==> config.mk <==
export PLATFORM = ihp-sg13g2
export DESIGN_NAME = dmem_arbiter_flat
export DESIGN_NICKNAME = d
export VERILOG_FILES = /design/src/rtl/dmem_arbiter_pkg.sv /design/src/rtl/dmem_arbiter_if.sv /design/src/rtl/dmem_arbiter_rr_arb2.sv /design/src/rtl/dmem_arbiter.sv /design/src/flat_wrapper.sv
export SDC_FILE = /design/constraint.sdc
export NUM_CORES = 1
export LEC_CHECK = 0
export BUFFER_PORTS_ARGS = -buffer_cell sg13g2_buf_2
export CAP_MARGIN = 25
export CORE_ASPECT_RATIO = 1.75
export CORE_MARGIN = 20
export CORE_UTILIZATION = 43
export CTS_CLUSTER_SIZE = 7
export DETAILED_ROUTE_END_ITERATION = 7
export PLACE_DENSITY = 0.82
export SYNTH_ARGS = -nofsm -noshare
export SYNTH_HDL_FRONTEND = slang
export SYNTH_SLANG_ARGS = --single-unit
==> constraint.sdc <==
create_clock -name clk -period 1.31 [get_ports clk]
set_input_delay 0.262 -clock clk [delete_from_list [all_inputs] [get_ports clk]]
set_output_delay 0.262 -clock clk [all_outputs]
set_load 0.1 [all_outputs]
==> src/rtl/dmem_arbiter_pkg.sv <==
// Shared definitions for the data-memory arbiter: FSM state encoding and
// requester identifiers used by the arbiter top and its round-robin picker.
package dmem_arb_pkg;

    typedef enum logic [1:0] {
        ST_ARB   = 2'd0,
        ST_LOCK0 = 2'd1,
        ST_LOCK1 = 2'd2
    } arb_state_e;

    localparam logic M0 = 1'b0;
    localparam logic M1 = 1'b1;

    // Identity of the master owning a one-hot grant vector (M0 when idle).
    function automatic logic grant_owner(input logic [1:0] gnt);
        return gnt[1];
    endfunction

endpackage

==> src/rtl/dmem_arbiter_if.sv <==
// Bus bundle between the two memory masters, the arbiter and the single-port
// data RAM. The slave modport is the arbiter's view; the master modport is the
// environment's view (both masters plus the RAM read-data return).
interface dmem_arbiter_if #(
    parameter int AW = 32,
    parameter int DW = 32
);
    logic          m0_req;
    logic          m0_we;
    logic          m0_lock;
    logic [AW-1:0] m0_addr;
    logic [DW-1:0] m0_wdata;
    logic          m0_gnt;
    logic          m0_rvalid;
    logic [DW-1:0] m0_rdata;

    logic          m1_req;
    logic          m1_we;
    logic          m1_lock;
    logic [AW-1:0] m1_addr;
    logic [DW-1:0] m1_wdata;
    logic          m1_gnt;
    logic          m1_rvalid;
    logic [DW-1:0] m1_rdata;

    logic          mem_read;
    logic          mem_write;
    logic [AW-1:0] mem_addr;
    logic [DW-1:0] mem_wdata;
    logic [DW-1:0] mem_rdata;

    modport slave (
        input  m0_req, m0_we, m0_lock, m0_addr, m0_wdata,
        output m0_gnt, m0_rvalid, m0_rdata,
        input  m1_req, m1_we, m1_lock, m1_addr, m1_wdata,
        output m1_gnt, m1_rvalid, m1_rdata,
        output mem_read, mem_write, mem_addr, mem_wdata,
        input  mem_rdata
    );

    modport master (
        output m0_req, m0_we, m0_lock, m0_addr, m0_wdata,
        input  m0_gnt, m0_rvalid, m0_rdata,
        output m1_req, m1_we, m1_lock, m1_addr, m1_wdata,
        input  m1_gnt, m1_rvalid, m1_rdata,
        input  mem_read, mem_write, mem_addr, mem_wdata,
        output mem_rdata
    );
endinterface

==> src/rtl/dmem_arbiter_rr_arb2.sv <==
// Two-input round-robin picker. On contention the master that did not win
// last time is chosen; a lone requester always wins. Disabled -> no grant.
module rr_arb2 (
    input  logic [1:0] req,
    input  logic       last,
    input  logic       enable,
    output logic [1:0] gnt
);

    // One-hot winner selection from the request pair and previous winner.
    always_comb begin
        gnt = 2'b00;
        if (enable) begin
            case (req)
                2'b01:   gnt = 2'b01;
                2'b10:   gnt = 2'b10;
                2'b11:   gnt = last ? 2'b01 : 2'b10;
                default: gnt = 2'b00;
            endcase
        end else begin
            gnt = 2'b00;
        end
    end

endmodule

==> src/rtl/dmem_arbiter.sv <==
// Data-RAM arbiter between the CPU load/store unit (m0) and the debug/DMA
// port (m1). One access per cycle, round-robin on contention, with a lock
// mode for read-modify-write that is forcibly released after MAX_LOCK cycles.
module dmem_arbiter
    import dmem_arb_pkg::*;
#(
    parameter int AW       = 32,
    parameter int DW       = 32,
    parameter int MAX_LOCK = 16
) (
    input logic           clk,
    input logic           rst_n,
    dmem_arbiter_if.slave bus
);

    localparam int CW = (MAX_LOCK > 2) ? $clog2(MAX_LOCK) : 1;
    localparam logic [CW-1:0] CNT_LAST = CW'(MAX_LOCK - 1);

    arb_state_e    state_r, state_nxt_s;
    logic          last_r, last_nxt_s;
    logic [CW-1:0] lock_cnt_r, lock_cnt_nxt_s;
    logic          arb_en_s;
    logic [1:0]    rr_gnt_s;
    logic [1:0]    gnt_s;
    logic [1:0]    gnt_q_s;
    logic          rd0_s, rd1_s;
    logic          rvalid0_r, rvalid1_r;
    logic [DW-1:0] rdata0_r, rdata1_r;

    assign arb_en_s = (state_r == ST_ARB);

    rr_arb2 u_rr (
        .req    ({bus.m1_req, bus.m0_req}),
        .last   (last_r),
        .enable (arb_en_s),
        .gnt    (rr_gnt_s)
    );

    // Grant selection, lock entry/exit and lock-duration counting.
    always_comb begin
        state_nxt_s    = state_r;
        last_nxt_s     = last_r;
        lock_cnt_nxt_s = lock_cnt_r;
        gnt_s          = 2'b00;
        case (state_r)
            ST_ARB: begin
                gnt_s          = rr_gnt_s;
                lock_cnt_nxt_s = {CW{1'b0}};
                if (rr_gnt_s != 2'b00) begin
                    last_nxt_s = grant_owner(rr_gnt_s);
                    if (rr_gnt_s[0] && bus.m0_lock) begin
                        state_nxt_s = ST_LOCK0;
                    end else if (rr_gnt_s[1] && bus.m1_lock) begin
                        state_nxt_s = ST_LOCK1;
                    end else begin
                        state_nxt_s = ST_ARB;
                    end
                end else begin
                    state_nxt_s = ST_ARB;
                end
            end
            ST_LOCK0: begin
                gnt_s = {1'b0, bus.m0_req};
                if ((bus.m0_req && !bus.m0_lock) || (lock_cnt_r == CNT_LAST)) begin
                    state_nxt_s    = ST_ARB;
                    last_nxt_s     = M0;
                    lock_cnt_nxt_s = {CW{1'b0}};
                end else if (lock_cnt_r != CNT_LAST) begin
                    lock_cnt_nxt_s = lock_cnt_r + {{(CW-1){1'b0}}, 1'b1};
                end else begin
                    lock_cnt_nxt_s = lock_cnt_r;
                end
            end
            ST_LOCK1: begin
                gnt_s = {bus.m1_req, 1'b0};
                if ((bus.m1_req && !bus.m1_lock) || (lock_cnt_r == CNT_LAST)) begin
                    state_nxt_s    = ST_ARB;
                    last_nxt_s     = M1;
                    lock_cnt_nxt_s = {CW{1'b0}};
                end else if (lock_cnt_r != CNT_LAST) begin
                    lock_cnt_nxt_s = lock_cnt_r + {{(CW-1){1'b0}}, 1'b1};
                end else begin
                    lock_cnt_nxt_s = lock_cnt_r;
                end
            end
            default: begin
                state_nxt_s    = ST_ARB;
                last_nxt_s     = M1;
                lock_cnt_nxt_s = {CW{1'b0}};
            end
        endcase
    end

    // Grants are suppressed while reset is asserted so the RAM sees no access.
    assign gnt_q_s    = gnt_s & {2{rst_n}};
    assign bus.m0_gnt = gnt_q_s[0];
    assign bus.m1_gnt = gnt_q_s[1];
    assign rd0_s      = gnt_q_s[0] & ~bus.m0_we;
    assign rd1_s      = gnt_q_s[1] & ~bus.m1_we;

    // RAM command mux: granted master's request, all zero when idle.
    always_comb begin
        bus.mem_read  = 1'b0;
        bus.mem_write = 1'b0;
        bus.mem_addr  = {AW{1'b0}};
        bus.mem_wdata = {DW{1'b0}};
        if (gnt_q_s[0]) begin
            bus.mem_read  = ~bus.m0_we;
            bus.mem_write = bus.m0_we;
            bus.mem_addr  = bus.m0_addr;
            bus.mem_wdata = bus.m0_wdata;
        end else if (gnt_q_s[1]) begin
            bus.mem_read  = ~bus.m1_we;
            bus.mem_write = bus.m1_we;
            bus.mem_addr  = bus.m1_addr;
            bus.mem_wdata = bus.m1_wdata;
        end else begin
            bus.mem_read  = 1'b0;
            bus.mem_write = 1'b0;
        end
    end

    // Arbitration state, round-robin history and lock counter.
    always_ff @(posedge clk or negedge rst_n) begin
        if (!rst_n) begin
            state_r    <= ST_ARB;
            last_r     <= M1;
            lock_cnt_r <= {CW{1'b0}};
        end else begin
            state_r    <= state_nxt_s;
            last_r     <= last_nxt_s;
            lock_cnt_r <= lock_cnt_nxt_s;
        end
    end

    // Read-data capture: RAM data sampled only on a granted read, then held.
    always_ff @(posedge clk or negedge rst_n) begin
        if (!rst_n) begin
            rvalid0_r <= 1'b0;
            rvalid1_r <= 1'b0;
            rdata0_r  <= {DW{1'b0}};
            rdata1_r  <= {DW{1'b0}};
        end else begin
            rvalid0_r <= rd0_s;
            rvalid1_r <= rd1_s;
            if (rd0_s) begin
                rdata0_r <= bus.mem_rdata;
            end
            if (rd1_s) begin
                rdata1_r <= bus.mem_rdata;
            end
        end
    end

    assign bus.m0_rvalid = rvalid0_r;
    assign bus.m1_rvalid = rvalid1_r;
    assign bus.m0_rdata  = rdata0_r;
    assign bus.m1_rdata  = rdata1_r;

endmodule

==> src/flat_wrapper.sv <==
// flat-port wrapper written by rule: the top's interface ports become plain ports
module dmem_arbiter_flat import dmem_arb_pkg::*;
#(
    parameter int AW       = 32,
    parameter int DW       = 32,
    parameter int MAX_LOCK = 16
)
  (clk, rst_n, bus_m0_req, bus_m0_we, bus_m0_lock, bus_m0_addr, bus_m0_wdata, bus_m0_gnt, bus_m0_rvalid, bus_m0_rdata, bus_m1_req, bus_m1_we, bus_m1_lock, bus_m1_addr, bus_m1_wdata, bus_m1_gnt, bus_m1_rvalid, bus_m1_rdata, bus_mem_read, bus_mem_write, bus_mem_addr, bus_mem_wdata, bus_mem_rdata);
  dmem_arbiter_if #(.AW(AW), .DW(DW)) bus_i ();
  input logic clk;
  input logic rst_n;
  input wire logic [$bits(bus_i.m0_req)-1:0] bus_m0_req;
  input wire logic [$bits(bus_i.m0_we)-1:0] bus_m0_we;
  input wire logic [$bits(bus_i.m0_lock)-1:0] bus_m0_lock;
  input wire logic [$bits(bus_i.m0_addr)-1:0] bus_m0_addr;
  input wire logic [$bits(bus_i.m0_wdata)-1:0] bus_m0_wdata;
  output wire logic [$bits(bus_i.m0_gnt)-1:0] bus_m0_gnt;
  output wire logic [$bits(bus_i.m0_rvalid)-1:0] bus_m0_rvalid;
  output wire logic [$bits(bus_i.m0_rdata)-1:0] bus_m0_rdata;
  input wire logic [$bits(bus_i.m1_req)-1:0] bus_m1_req;
  input wire logic [$bits(bus_i.m1_we)-1:0] bus_m1_we;
  input wire logic [$bits(bus_i.m1_lock)-1:0] bus_m1_lock;
  input wire logic [$bits(bus_i.m1_addr)-1:0] bus_m1_addr;
  input wire logic [$bits(bus_i.m1_wdata)-1:0] bus_m1_wdata;
  output wire logic [$bits(bus_i.m1_gnt)-1:0] bus_m1_gnt;
  output wire logic [$bits(bus_i.m1_rvalid)-1:0] bus_m1_rvalid;
  output wire logic [$bits(bus_i.m1_rdata)-1:0] bus_m1_rdata;
  output wire logic [$bits(bus_i.mem_read)-1:0] bus_mem_read;
  output wire logic [$bits(bus_i.mem_write)-1:0] bus_mem_write;
  output wire logic [$bits(bus_i.mem_addr)-1:0] bus_mem_addr;
  output wire logic [$bits(bus_i.mem_wdata)-1:0] bus_mem_wdata;
  input wire logic [$bits(bus_i.mem_rdata)-1:0] bus_mem_rdata;
  assign bus_i.m0_req = bus_m0_req;
  assign bus_i.m0_we = bus_m0_we;
  assign bus_i.m0_lock = bus_m0_lock;
  assign bus_i.m0_addr = bus_m0_addr;
  assign bus_i.m0_wdata = bus_m0_wdata;
  assign bus_m0_gnt = bus_i.m0_gnt;
  assign bus_m0_rvalid = bus_i.m0_rvalid;
  assign bus_m0_rdata = bus_i.m0_rdata;
  assign bus_i.m1_req = bus_m1_req;
  assign bus_i.m1_we = bus_m1_we;
  assign bus_i.m1_lock = bus_m1_lock;
  assign bus_i.m1_addr = bus_m1_addr;
  assign bus_i.m1_wdata = bus_m1_wdata;
  assign bus_m1_gnt = bus_i.m1_gnt;
  assign bus_m1_rvalid = bus_i.m1_rvalid;
  assign bus_m1_rdata = bus_i.m1_rdata;
  assign bus_mem_read = bus_i.mem_read;
  assign bus_mem_write = bus_i.mem_write;
  assign bus_mem_addr = bus_i.mem_addr;
  assign bus_mem_wdata = bus_i.mem_wdata;
  assign bus_i.mem_rdata = bus_mem_rdata;
  dmem_arbiter #(.AW(AW), .DW(DW), .MAX_LOCK(MAX_LOCK)) u_core (.clk(clk), .rst_n(rst_n), .bus(bus_i));
endmodule
==> flow_metrics.tcl, run 1 <==
set metrics [dict create \
    viasPerCell 7.128 \
    finalWirelength_um 37930 \
    ant_nets 0 \
    fin_area_sq_um 14110 \
    min_from "bus_mem_rdata[5]" \
    ys_warn_count 1 \
    fillCellCount 215 \
    seq_area_sq_um 3580 \
    skew_ns 0.008859 \
    ys_top_cells_by_area "dfrbpq_1 (55%), mux2_1 (18%), a22oi_1 (11%), inv_1 (5.6%), buf_16 (2.1%)" \
    p_switching_mw 8.038 \
    first_pass_iters 5 \
    tap_cells 0 \
    root_buffer "buf_8" \
    p_comb_share_pct 55.9 \
    fmax_mhz 604.3 \
    synthTopCellsByCount "dfrbpq_1 (73), inv_1 (68), a22oi_1 (66)" \
    grt_pass1_vias 4416 \
    syn-num-nets 498 \
    slew_violations 0 \
    worstHoldPathType "primary input to flip-flop" \
    max-cap-violations 0 \
    post_dp_cell_area_sq_um 12560 \
    crit_slowest_cell "dfrbpq_2" \
    status "finished, violations left" \
    powerDensity_nw_per_um2 1247 \
    htreeDepth 4 \
    vias 5068 \
    dieArea_sq_um 27110 \
    cts_hold_buf 0 \
    syn_area_per_cell_sq_um 19.86 \
    path_delay_family "buffers and inverters" \
    diodes 0 \
    multi_input_area_sq_um 2259 \
    drv_fanout 1 \
    hold_viol 0 \
    hpwl_um 24080 \
    cts_tree "done" \
    path_cells "nand3b_1 -> and4_2 -> buf_4 -> buf_16 -> buf_8 -> a22oi_1 -> inv_2 -> buf_16" \
    crit_type "flip-flop to output port" \
    wl_metal2_um 17610 \
    route.metal3.wl_um 14880 \
    cpMostUsedCell "buf_16" \
    max-vdd-ir-drop_mv 12.01 \
    grt.overflow.total 0 \
    fp.dieH_um 203.3 \
    yosysSeqAreaShare_pct 54.57 \
    layout.cells.non_filler 711 \
    startpoint "u_core.state_r[0]" \
    clock_latency_ns 0.30 \
    synth_top_area_share_pct 54.57 \
    top_layer_used "Metal5" \
    placedCellCount 674 \
    cts_buffer_depth 2 \
    syn_to_final_growth_pct 115.3 \
    grt_max_degree 17 \
    r2r-start "u_core.state_r[0]" \
    muxShareOfSynthArea_pct 17.72 \
    crit_arrival_ns 1.39 \
    startpoint_type "flip-flop" \
    timing.final.ws_setup_ns -0.3447 \
    routedWlPerCell_um 53.35 \
    critPathMaxStageDelay_ns 0.20 \
    violations "fanout limit, setup timing" \
    cts_buffers 17 \
    swShare_pct 45.66 \
    syn_area_sq_um 6555 \
    fp.dieW_um 133.3 \
    synthXorXnorAreaFrac_pct 0.6645 \
    tightest_slew_ns 0.2920 \
    gp_congestion 0.6709 \
    nNetsFinal 874 \
    endpoint_kind "output port" \
    grt_pass1_wl_um 43970 \
    cp_max_fo 7 \
    start_util_pct 44.34 \
    required_ns 1.05 \
    synth-seq-cells 73 \
    pwr-share-clk_pct 15.5 \
    core-area_sq_um 14780 \
    rows 42 \
    synth_comb_area_leader "multiplexers" \
    clkTransAtPathRegs_ns 0.03 \
    drive_gt1_share_pct 62.59 \
    drt_iter0_drc 719 \
    synth_cell_types 27 \
    track_usage_pct 16.25 \
    post-route-min-period_ns 1.655 \
    synth_compound_area_share_pct 11.98 \
    leakage_nw 308.3 \
    relSlewSlack_pct 88.35 \
    cp_num_buf_inv 5 \
    pwr-share-seq_pct 28.6 \
    synthCells 330 \
    synth-simple-area-share_pct 3.904 \
    power.internal_mw 9.564 \
    antenna_found_initial 0 \
    synth_area_leader_cell "dfrbpq_1" \
    synth_flop_cell "dfrbpq_1" \
    io_pins 302 \
    post-route-util_pct 95.47 \
    synth.most_common_cell "dfrbpq_1" \
    whs_ns 0.1654 \
    port_buffers 301 \
    setup_viol 75 \
    drc 0 \
    finalCritPeriodShare_pct 126.3 \
    cts_sinks 73 \
    wl_metal4_um 5307 \
    rsz0062_at_grt "yes" \
    dp_slack_ns -0.2840 \
]
[worst reg2reg max path, stage delays in order (launching register included)]
cell and delay (ns):
dfrbpq_2 0.20, nand3b_1 0.10, and4_2 0.21, buf_8 0.11, nor2b_2 0.14, buf_8 0.11
buf_16 0.08, buf_1 0.08, mux2_1 0.18
[power groups by stage]
stage	combinational [mW]	clock [mW]	sequential [mW]
after floorplan	2.44	0	8.11
after global placement	8.95	0	4.77
after detailed placement	9.16	0	4.89
after CTS	9.38	2.65	4.93
after global routing	9.99	2.79	5.06
final	9.84	2.73	5.03
[routing by layer]
layer,up-vias,global-route usage [%]
Metal5,-,0
Metal4,9,3.395
Metal3,520,22.15
Metal2,2577,42.28
Metal1,1962,-
[state kept, by name, summed over array words and instances (netlist names)]
| register | count |
|---|---|
| u_core.lock_cnt_r | 4 |
| u_core.bus.m1_rdata | 32 |
| u_core.bus.m0_rdata | 32 |
| u_core.bus.m0_rvalid | 1 |
| u_core.state_r | 2 |
| u_core.last_r | 1 |
| u_core.bus.m1_rvalid | 1 |
[cells in the final DEF (no fill, tap or decap)]
master      n
a21o_1      1
a22oi_1    66
a21oi_2     1
nand2b_1    2
and2_1      1
nand3b_1    2
inv_2      65
nor2b_2     3
dfrbpq_1   71
buf_4       1
or2_2       1
dfrbpq_2    2
nand2_1     5
xor2_1      2
o21ai_1     1
and4_2      1
a221oi_1    1
a21oi_1     2
nor2_1      4
inv_1      10
nand3_1     2
xnor2_1     1
nor2b_1     2
buf_16    105
buf_2     240
buf_1      25
or3_1       2
nand4_1     2
mux2_1     64
buf_8      26
[layout make-up]
cell class / instances / share of cell area [%]
Clock buffer: 17 / 5.309
Sequential cell: 73 / 25.36
Clock inverter: 7 / 0.2700
Inverter: 68 / 3.458
Timing Repair Buffer: 380 / 49.60
Multi-Input combinational cell: 166 / 16.00
[stage by stage]
step / power, mW / TNS, ns
floorplan: 10.54 / -0.3788
global placement: 13.73 / -1.820
detailed placement: 14.05 / -8.377
CTS: 16.96 / -16.31
global route: 17.85 / -27.35
finish: 17.60 / -18.76
[worst paths after layout]
kind,end,slack [ns],cells past startpoint
min in group asynchronous,u_core.last_r,0.32,2
worst min-delay path,u_core.bus.m0_rdata[5],0.17,2
worst max-delay path,bus_mem_addr[2],-0.34,8
max in group asynchronous,u_core.bus.m1_rdata[28],0.03,5
worst max register to register,u_core.bus.m0_rdata[21],-0.02,8
worst min register to register,u_core.bus.m1_rdata[21],0.32,1
[logic make-up after synthesis]
group                     after synthesis
AOI/OAI and AO/OA                      72
and+or+nand+nor                        27
DFF                                    73
xor gates and xnor gates                3
muxes                                  64
buffers and inverters                  91
[timing repair]
action | in CTS | in global routing
resized for setup | 21 | 47
endpoints found under the hold margin | 0 | 0
setup endpoints to repair | 98 | 103
setup buffers | 5 | 8
pin swaps | 38 | 34
Power figures use the tool's default switching activity.
==> run 2, diff against run 1 <==
--- a/config.mk
+++ b/config.mk
@@ -5,14 +5,14 @@
 export SDC_FILE = /design/constraint.sdc
 export NUM_CORES = 1
 export LEC_CHECK = 0
-export BUFFER_PORTS_ARGS = -buffer_cell sg13g2_buf_2
 export CAP_MARGIN = 25
 export CORE_ASPECT_RATIO = 1.75
 export CORE_MARGIN = 20
-export CORE_UTILIZATION = 43
+export CORE_UTILIZATION = 42
 export CTS_CLUSTER_SIZE = 7
 export DETAILED_ROUTE_END_ITERATION = 7
-export PLACE_DENSITY = 0.82
+export DONT_BUFFER_PORTS = 1
+export PLACE_DENSITY = 0.58
 export SYNTH_ARGS = -nofsm -noshare
 export SYNTH_HDL_FRONTEND = slang
 export SYNTH_SLANG_ARGS = --single-unit
==> flow_metrics.tcl, run 2 (synthesis gave the netlist of run 1 again) <==
set metrics [dict create \
    fp.dieW_um 134.4 \
    port_buffers 0 \
    power.internal_mw 8.851 \
    rows 43 \
    powerDensity_nw_per_um2 1382 \
    worstRegToRegCells 7 \
    pwr-share-clk_pct 16.3 \
    p_comb_share_pct 36.3 \
    tightest_slew_ns 0.4795 \
    worstHoldPathType "primary input to async pin" \
    grt_pass1_wl_um 29070 \
    hold_viol 0 \
    post-route-util_pct 74.80 \
    viasPerCell 6.389 \
    fmax_mhz 637.8 \
    tap_cells 0 \
    startpoint_type "flip-flop" \
    skew_ns 0.005925 \
    pwr-share-seq_pct 47.5 \
    relSlewSlack_pct 80.88 \
    fp.dieH_um 205.3 \
    post-route-min-period_ns 1.568 \
    finalWirelength_um 21800 \
    cts_sinks 73 \
    setup_viol 67 \
    htreeDepth 4 \
    crit_type "flip-flop to output port" \
    leakage_nw 435.5 \
    violations "fanout limit, setup timing" \
    antenna_found_initial 0 \
    diodes 0 \
    clkTransAtPathRegs_ns 0.03 \
    core-area_sq_um 15290 \
    cts_tree "done" \
    finalCritPeriodShare_pct 119.7 \
    drt_iter0_drc 151 \
    max-vdd-ir-drop_mv 21.74 \
    fin_tns_setup_ns -12.76 \
    rsz0062_at_grt "yes" \
    drc 0 \
    post_dp_cell_area_sq_um 9903 \
    max-cap-violations 0 \
    swShare_pct 44.01 \
    hpwl_um 17710 \
    vias 3022 \
    first_pass_iters 4 \
    syn_to_final_growth_pct 74.48 \
    grt.overflow.total 0 \
    start_util_pct 42.87 \
    drive_gt1_share_pct 45.45 \
    gp_congestion 0.7336 \
    placedCellCount 436 \
    ant_nets 0 \
    fin_area_sq_um 11440 \
    clock_latency_ns 0.29 \
    track_usage_pct 10.36 \
    slew_violations 0 \
    timing.final.ws_setup_ns -0.2578 \
    layout_common_cells "buf_16 (87), dfrbpq_1 (71), a22oi_1 (66), mux2_1 (64), inv_2 (60)" \
    final_common_cell "buf_16" \
    status "finished, violations left" \
    root_buffer "buf_8" \
    layout.cells.non_filler 473 \
    cts_hold_buf 0 \
    cts_buffers 17 \
    p_switching_mw 6.958 \
    cts_buffer_depth 2 \
    dp_slack_ns -0.06303 \
    grt_pass1_vias 3207 \
    crit_arrival_ns 1.31 \
    endpoint_kind "output port" \
    dieArea_sq_um 27600 \
    routedWlPerCell_um 46.08 \
    whs_ns 0.07364 \
    grt_max_degree 76 \
    nNetsFinal 636 \
    drv_fanout 1 \
    cp_max_fo 4 \
    io_pins 302 \
    power.total_mw 15.81 \
    required_ns 1.05 \
]
-- run 2: power by group through the flow --
stage	sequential, mW	combinational (mW)	clock [mW]
final	7.50	5.73	2.57
after detailed placement	7.53	5.35	0
after floorplan	8.11	2.44	0
after CTS	7.53	5.56	2.60
after global placement	7.52	5.28	0
after global routing	7.61	5.91	2.71
-- run 2: cell type report --
| type | count | area, sq um |
|---|---|---|
| Timing Repair Buffer | 142 | 4333 |
| Fill cell | 514 | 3854 |
| Sequential cell | 73 | 3580 |
| Multi-Input combinational cell | 166 | 2259 |
| Clock buffer | 17 | 749.3 |
| Inverter | 68 | 479.0 |
| Clock inverter | 7 | 38.10 |
-- run 2: timing repair --
item | CTS | global route
resized for setup | 33 | 32
endpoints found under the setup margin | 68 | 97
setup buffers | 10 | 7
pin swaps | 40 | 22
gates cloned | 0 | 0
-- run 2: routing by layer --
layer	wire length (um)	share of wire, %	global-route usage (%)	up-vias
Metal5	0	0	0	-
Metal4	548	2.5	0.3914	0
Metal3	10900	50	17.78	77
Metal2	10350	47	23.94	1464
Metal1	-	-	-	1481
-- run 2: critical path, cell delays in order, from the launching register on --
cell and delay [ns]:
dfrbpq_2 0.19, nand3b_1 0.07, and4_2 0.22, buf_8 0.12
buf_16 0.08, buf_16 0.06, a22oi_1 0.06, inv_1 0.07
buf_8 0.12
-- run 2: worst paths after layout --
check                      slack [ns]                 start                 endpoint
max                             -0.26     u_core.state_r[0]          bus_mem_addr[2]
min                              0.07                 rst_n  u_core.bus.m0_rdata[27]
max reg2reg                      0.07     u_core.state_r[0]  u_core.bus.m0_rdata[23]
min reg2reg                      0.31  u_core.lock_cnt_r[0]     u_core.lock_cnt_r[0]
max in group asynchronous        1.19                 rst_n   u_core.bus.m1_rdata[9]
min in group clk                 0.09            bus_m0_req        u_core.state_r[0]
==> run 3, diff against run 2 <==
--- a/config.mk
+++ b/config.mk
@@ -8,11 +8,11 @@
 export CAP_MARGIN = 25
 export CORE_ASPECT_RATIO = 1.75
 export CORE_MARGIN = 20
-export CORE_UTILIZATION = 42
+export CORE_UTILIZATION = 50
 export CTS_CLUSTER_SIZE = 7
 export DETAILED_ROUTE_END_ITERATION = 7
 export DONT_BUFFER_PORTS = 1
-export PLACE_DENSITY = 0.58
+export PLACE_DENSITY = 0.67
 export SYNTH_ARGS = -nofsm -noshare
 export SYNTH_HDL_FRONTEND = slang
 export SYNTH_SLANG_ARGS = --single-unit
==> flow_metrics.tcl, run 3 (synthesis gave the netlist of run 1 again) <==
set metrics [dict create \
    layout_common_cells "buf_16 (99), dfrbpq_1 (71), a22oi_1 (66), mux2_1 (64), inv_2 (63)" \
    timing.final.ws_setup_ns -0.4843 \
    rrSetupSlack_ns -0.18 \
    drv_fanout 1 \
    max-cap-violations 0 \
    startpoint "u_core.state_r[0]" \
    clock_latency_ns 0.30 \
    grt_max_degree 76 \
    diodes 0 \
    skew_ns 0.01694 \
    grt_pass1_wl_um 34980 \
    crit_slowest_cell "a22oi_1" \
    crit_arrival_ns 1.53 \
    path_delay_family "buffers and inverters" \
    rsz0062_at_grt "yes" \
    endpoint_kind "output port" \
    cts_buffers 17 \
    fp.dieW_um 126.6 \
    dieArea_sq_um 24230 \
    hpwl_um 19080 \
    final_common_cell "buf_16" \
    cts_sinks 73 \
    io_pins 302 \
    powerDensity_nw_per_um2 1373 \
    gp_congestion 0.7686 \
    r2r_end "u_core.bus.m1_rdata[20]" \
    fin_area_sq_um 12080 \
    relSlewSlack_pct 80.04 \
    critical_path_depth 8 \
    htreeDepth 4 \
    tap_cells 0 \
    worstHoldPathType "primary input to async pin" \
    cts_buffer_depth 2 \
    path_cells "nand3b_1 -> and4_2 -> buf_8 -> buf_16 -> buf_16 -> a22oi_1 -> inv_2 -> buf_16" \
    fp.dieH_um 191.5 \
    nNetsFinal 649 \
    root_buffer "buf_8" \
    syn_to_final_growth_pct 84.22 \
    post-route-util_pct 95.34 \
    ant_nets 0 \
    cts_tree "done" \
    violations "fanout limit, setup timing" \
    port_buffers 0 \
    leakage_nw 272.4 \
    routedWlPerCell_um 61.91 \
    track_usage_pct 14.35 \
    setup_viol 131 \
    worstRegToRegCells 11 \
    clkTransAtPathRegs_ns 0.03 \
    critPathMaxStageDelay_ns 0.20 \
    drt_iter0_drc 357 \
    core-area_sq_um 12670 \
    tightest_slew_ns 0.5006 \
    first_pass_iters 4 \
    finalWirelength_um 30090 \
    cpMostUsedCell "buf_16" \
    fin_tns_setup_ns -27.98 \
    post-route-min-period_ns 1.794 \
    grt_pass1_vias 3445 \
    post_dp_cell_area_sq_um 10100 \
    finalCritPeriodShare_pct 137.0 \
    antenna_found_initial 0 \
    hold_viol 0 \
    vias 3791 \
    grt.overflow.total 0 \
    required_ns 1.05 \
    start_util_pct 51.75 \
    power.total_mw 16.58 \
    drc 0 \
    status "finished, violations left" \
    r2r-start "u_core.state_r[0]" \
    startpoint_type "flip-flop" \
    max-vdd-ir-drop_mv 25.34 \
    viasPerCell 7.800 \
    fmax_mhz 557.3 \
    crit_path_end "bus_mem_wdata[26]" \
    cp_max_fo 8 \
    cp_num_buf_inv 5 \
    drive_gt1_share_pct 48.35 \
    slew_violations 0 \
    crit_type "flip-flop to output port" \
    rows 39 \
    cts_hold_buf 0 \
]
[run 3: timing repair]
action,CTS,global route
setup buffers,15,16
pin swaps,55,41
endpoints found under the setup margin,68,123
resized for setup,51,60
[run 3: area by class of cell]
type | count | area (sq um)
repair buffers | 155 | 4966
flip-flops and latches | 73 | 3580
multi-input cells | 166 | 2259
clock buffers | 17 | 749.3
fillers | 163 | 589.7
inverters | 68 | 484.4
clock inverters | 7 | 38.10
[run 3: worst min-delay path by stage]
stage	slack [ns]	start	end	cells past startpoint
after detailed placement	0.31	u_core.lock_cnt_r[0]	u_core.lock_cnt_r[0]	1
after global placement	0.30	u_core.lock_cnt_r[0]	u_core.lock_cnt_r[0]	1
after CTS	0.08	rst_n	u_core.bus.m1_rdata[25]	0
after global routing	0.06	rst_n	u_core.bus.m0_rdata[25]	0
final	0.06	rst_n	u_core.bus.m0_rdata[25]	0
after floorplan	0.28	u_core.state_r[0]	u_core.state_r[1]	1
[run 3: per-layer routing]
| metal | share of wire (%) | GRT usage [%] | wire [um] |
|---|---|---|---|
| Metal5 | 0.050 | 0 | 15 |
| Metal4 | 9.7 | 1.580 | 2930 |
| Metal3 | 42 | 19.91 | 12560 |
| Metal2 | 48 | 38.40 | 14580 |
[run 3: metrics by stage]
step | std cells | worst slack (ns) | hold WS [ns]
2_1_floorplan | 330 | -0.04209 | 0.2784
3_3_place_gp | 433 | -0.01371 | 0.2978
3_5_place_dp | 436 | -0.2814 | 0.3071
4_1_cts | 474 | -0.2738 | 0.07679
5_1_grt | 486 | -0.4917 | 0.05882
6_report | 486 | -0.4843 | 0.06451
[run 3: report_power, final]
part	total [mW]	internal (mW)	switching, mW
clock	2.64	1.84	0.801
combinational	6.58	2.84	3.73
sequential	7.36	4.45	2.91
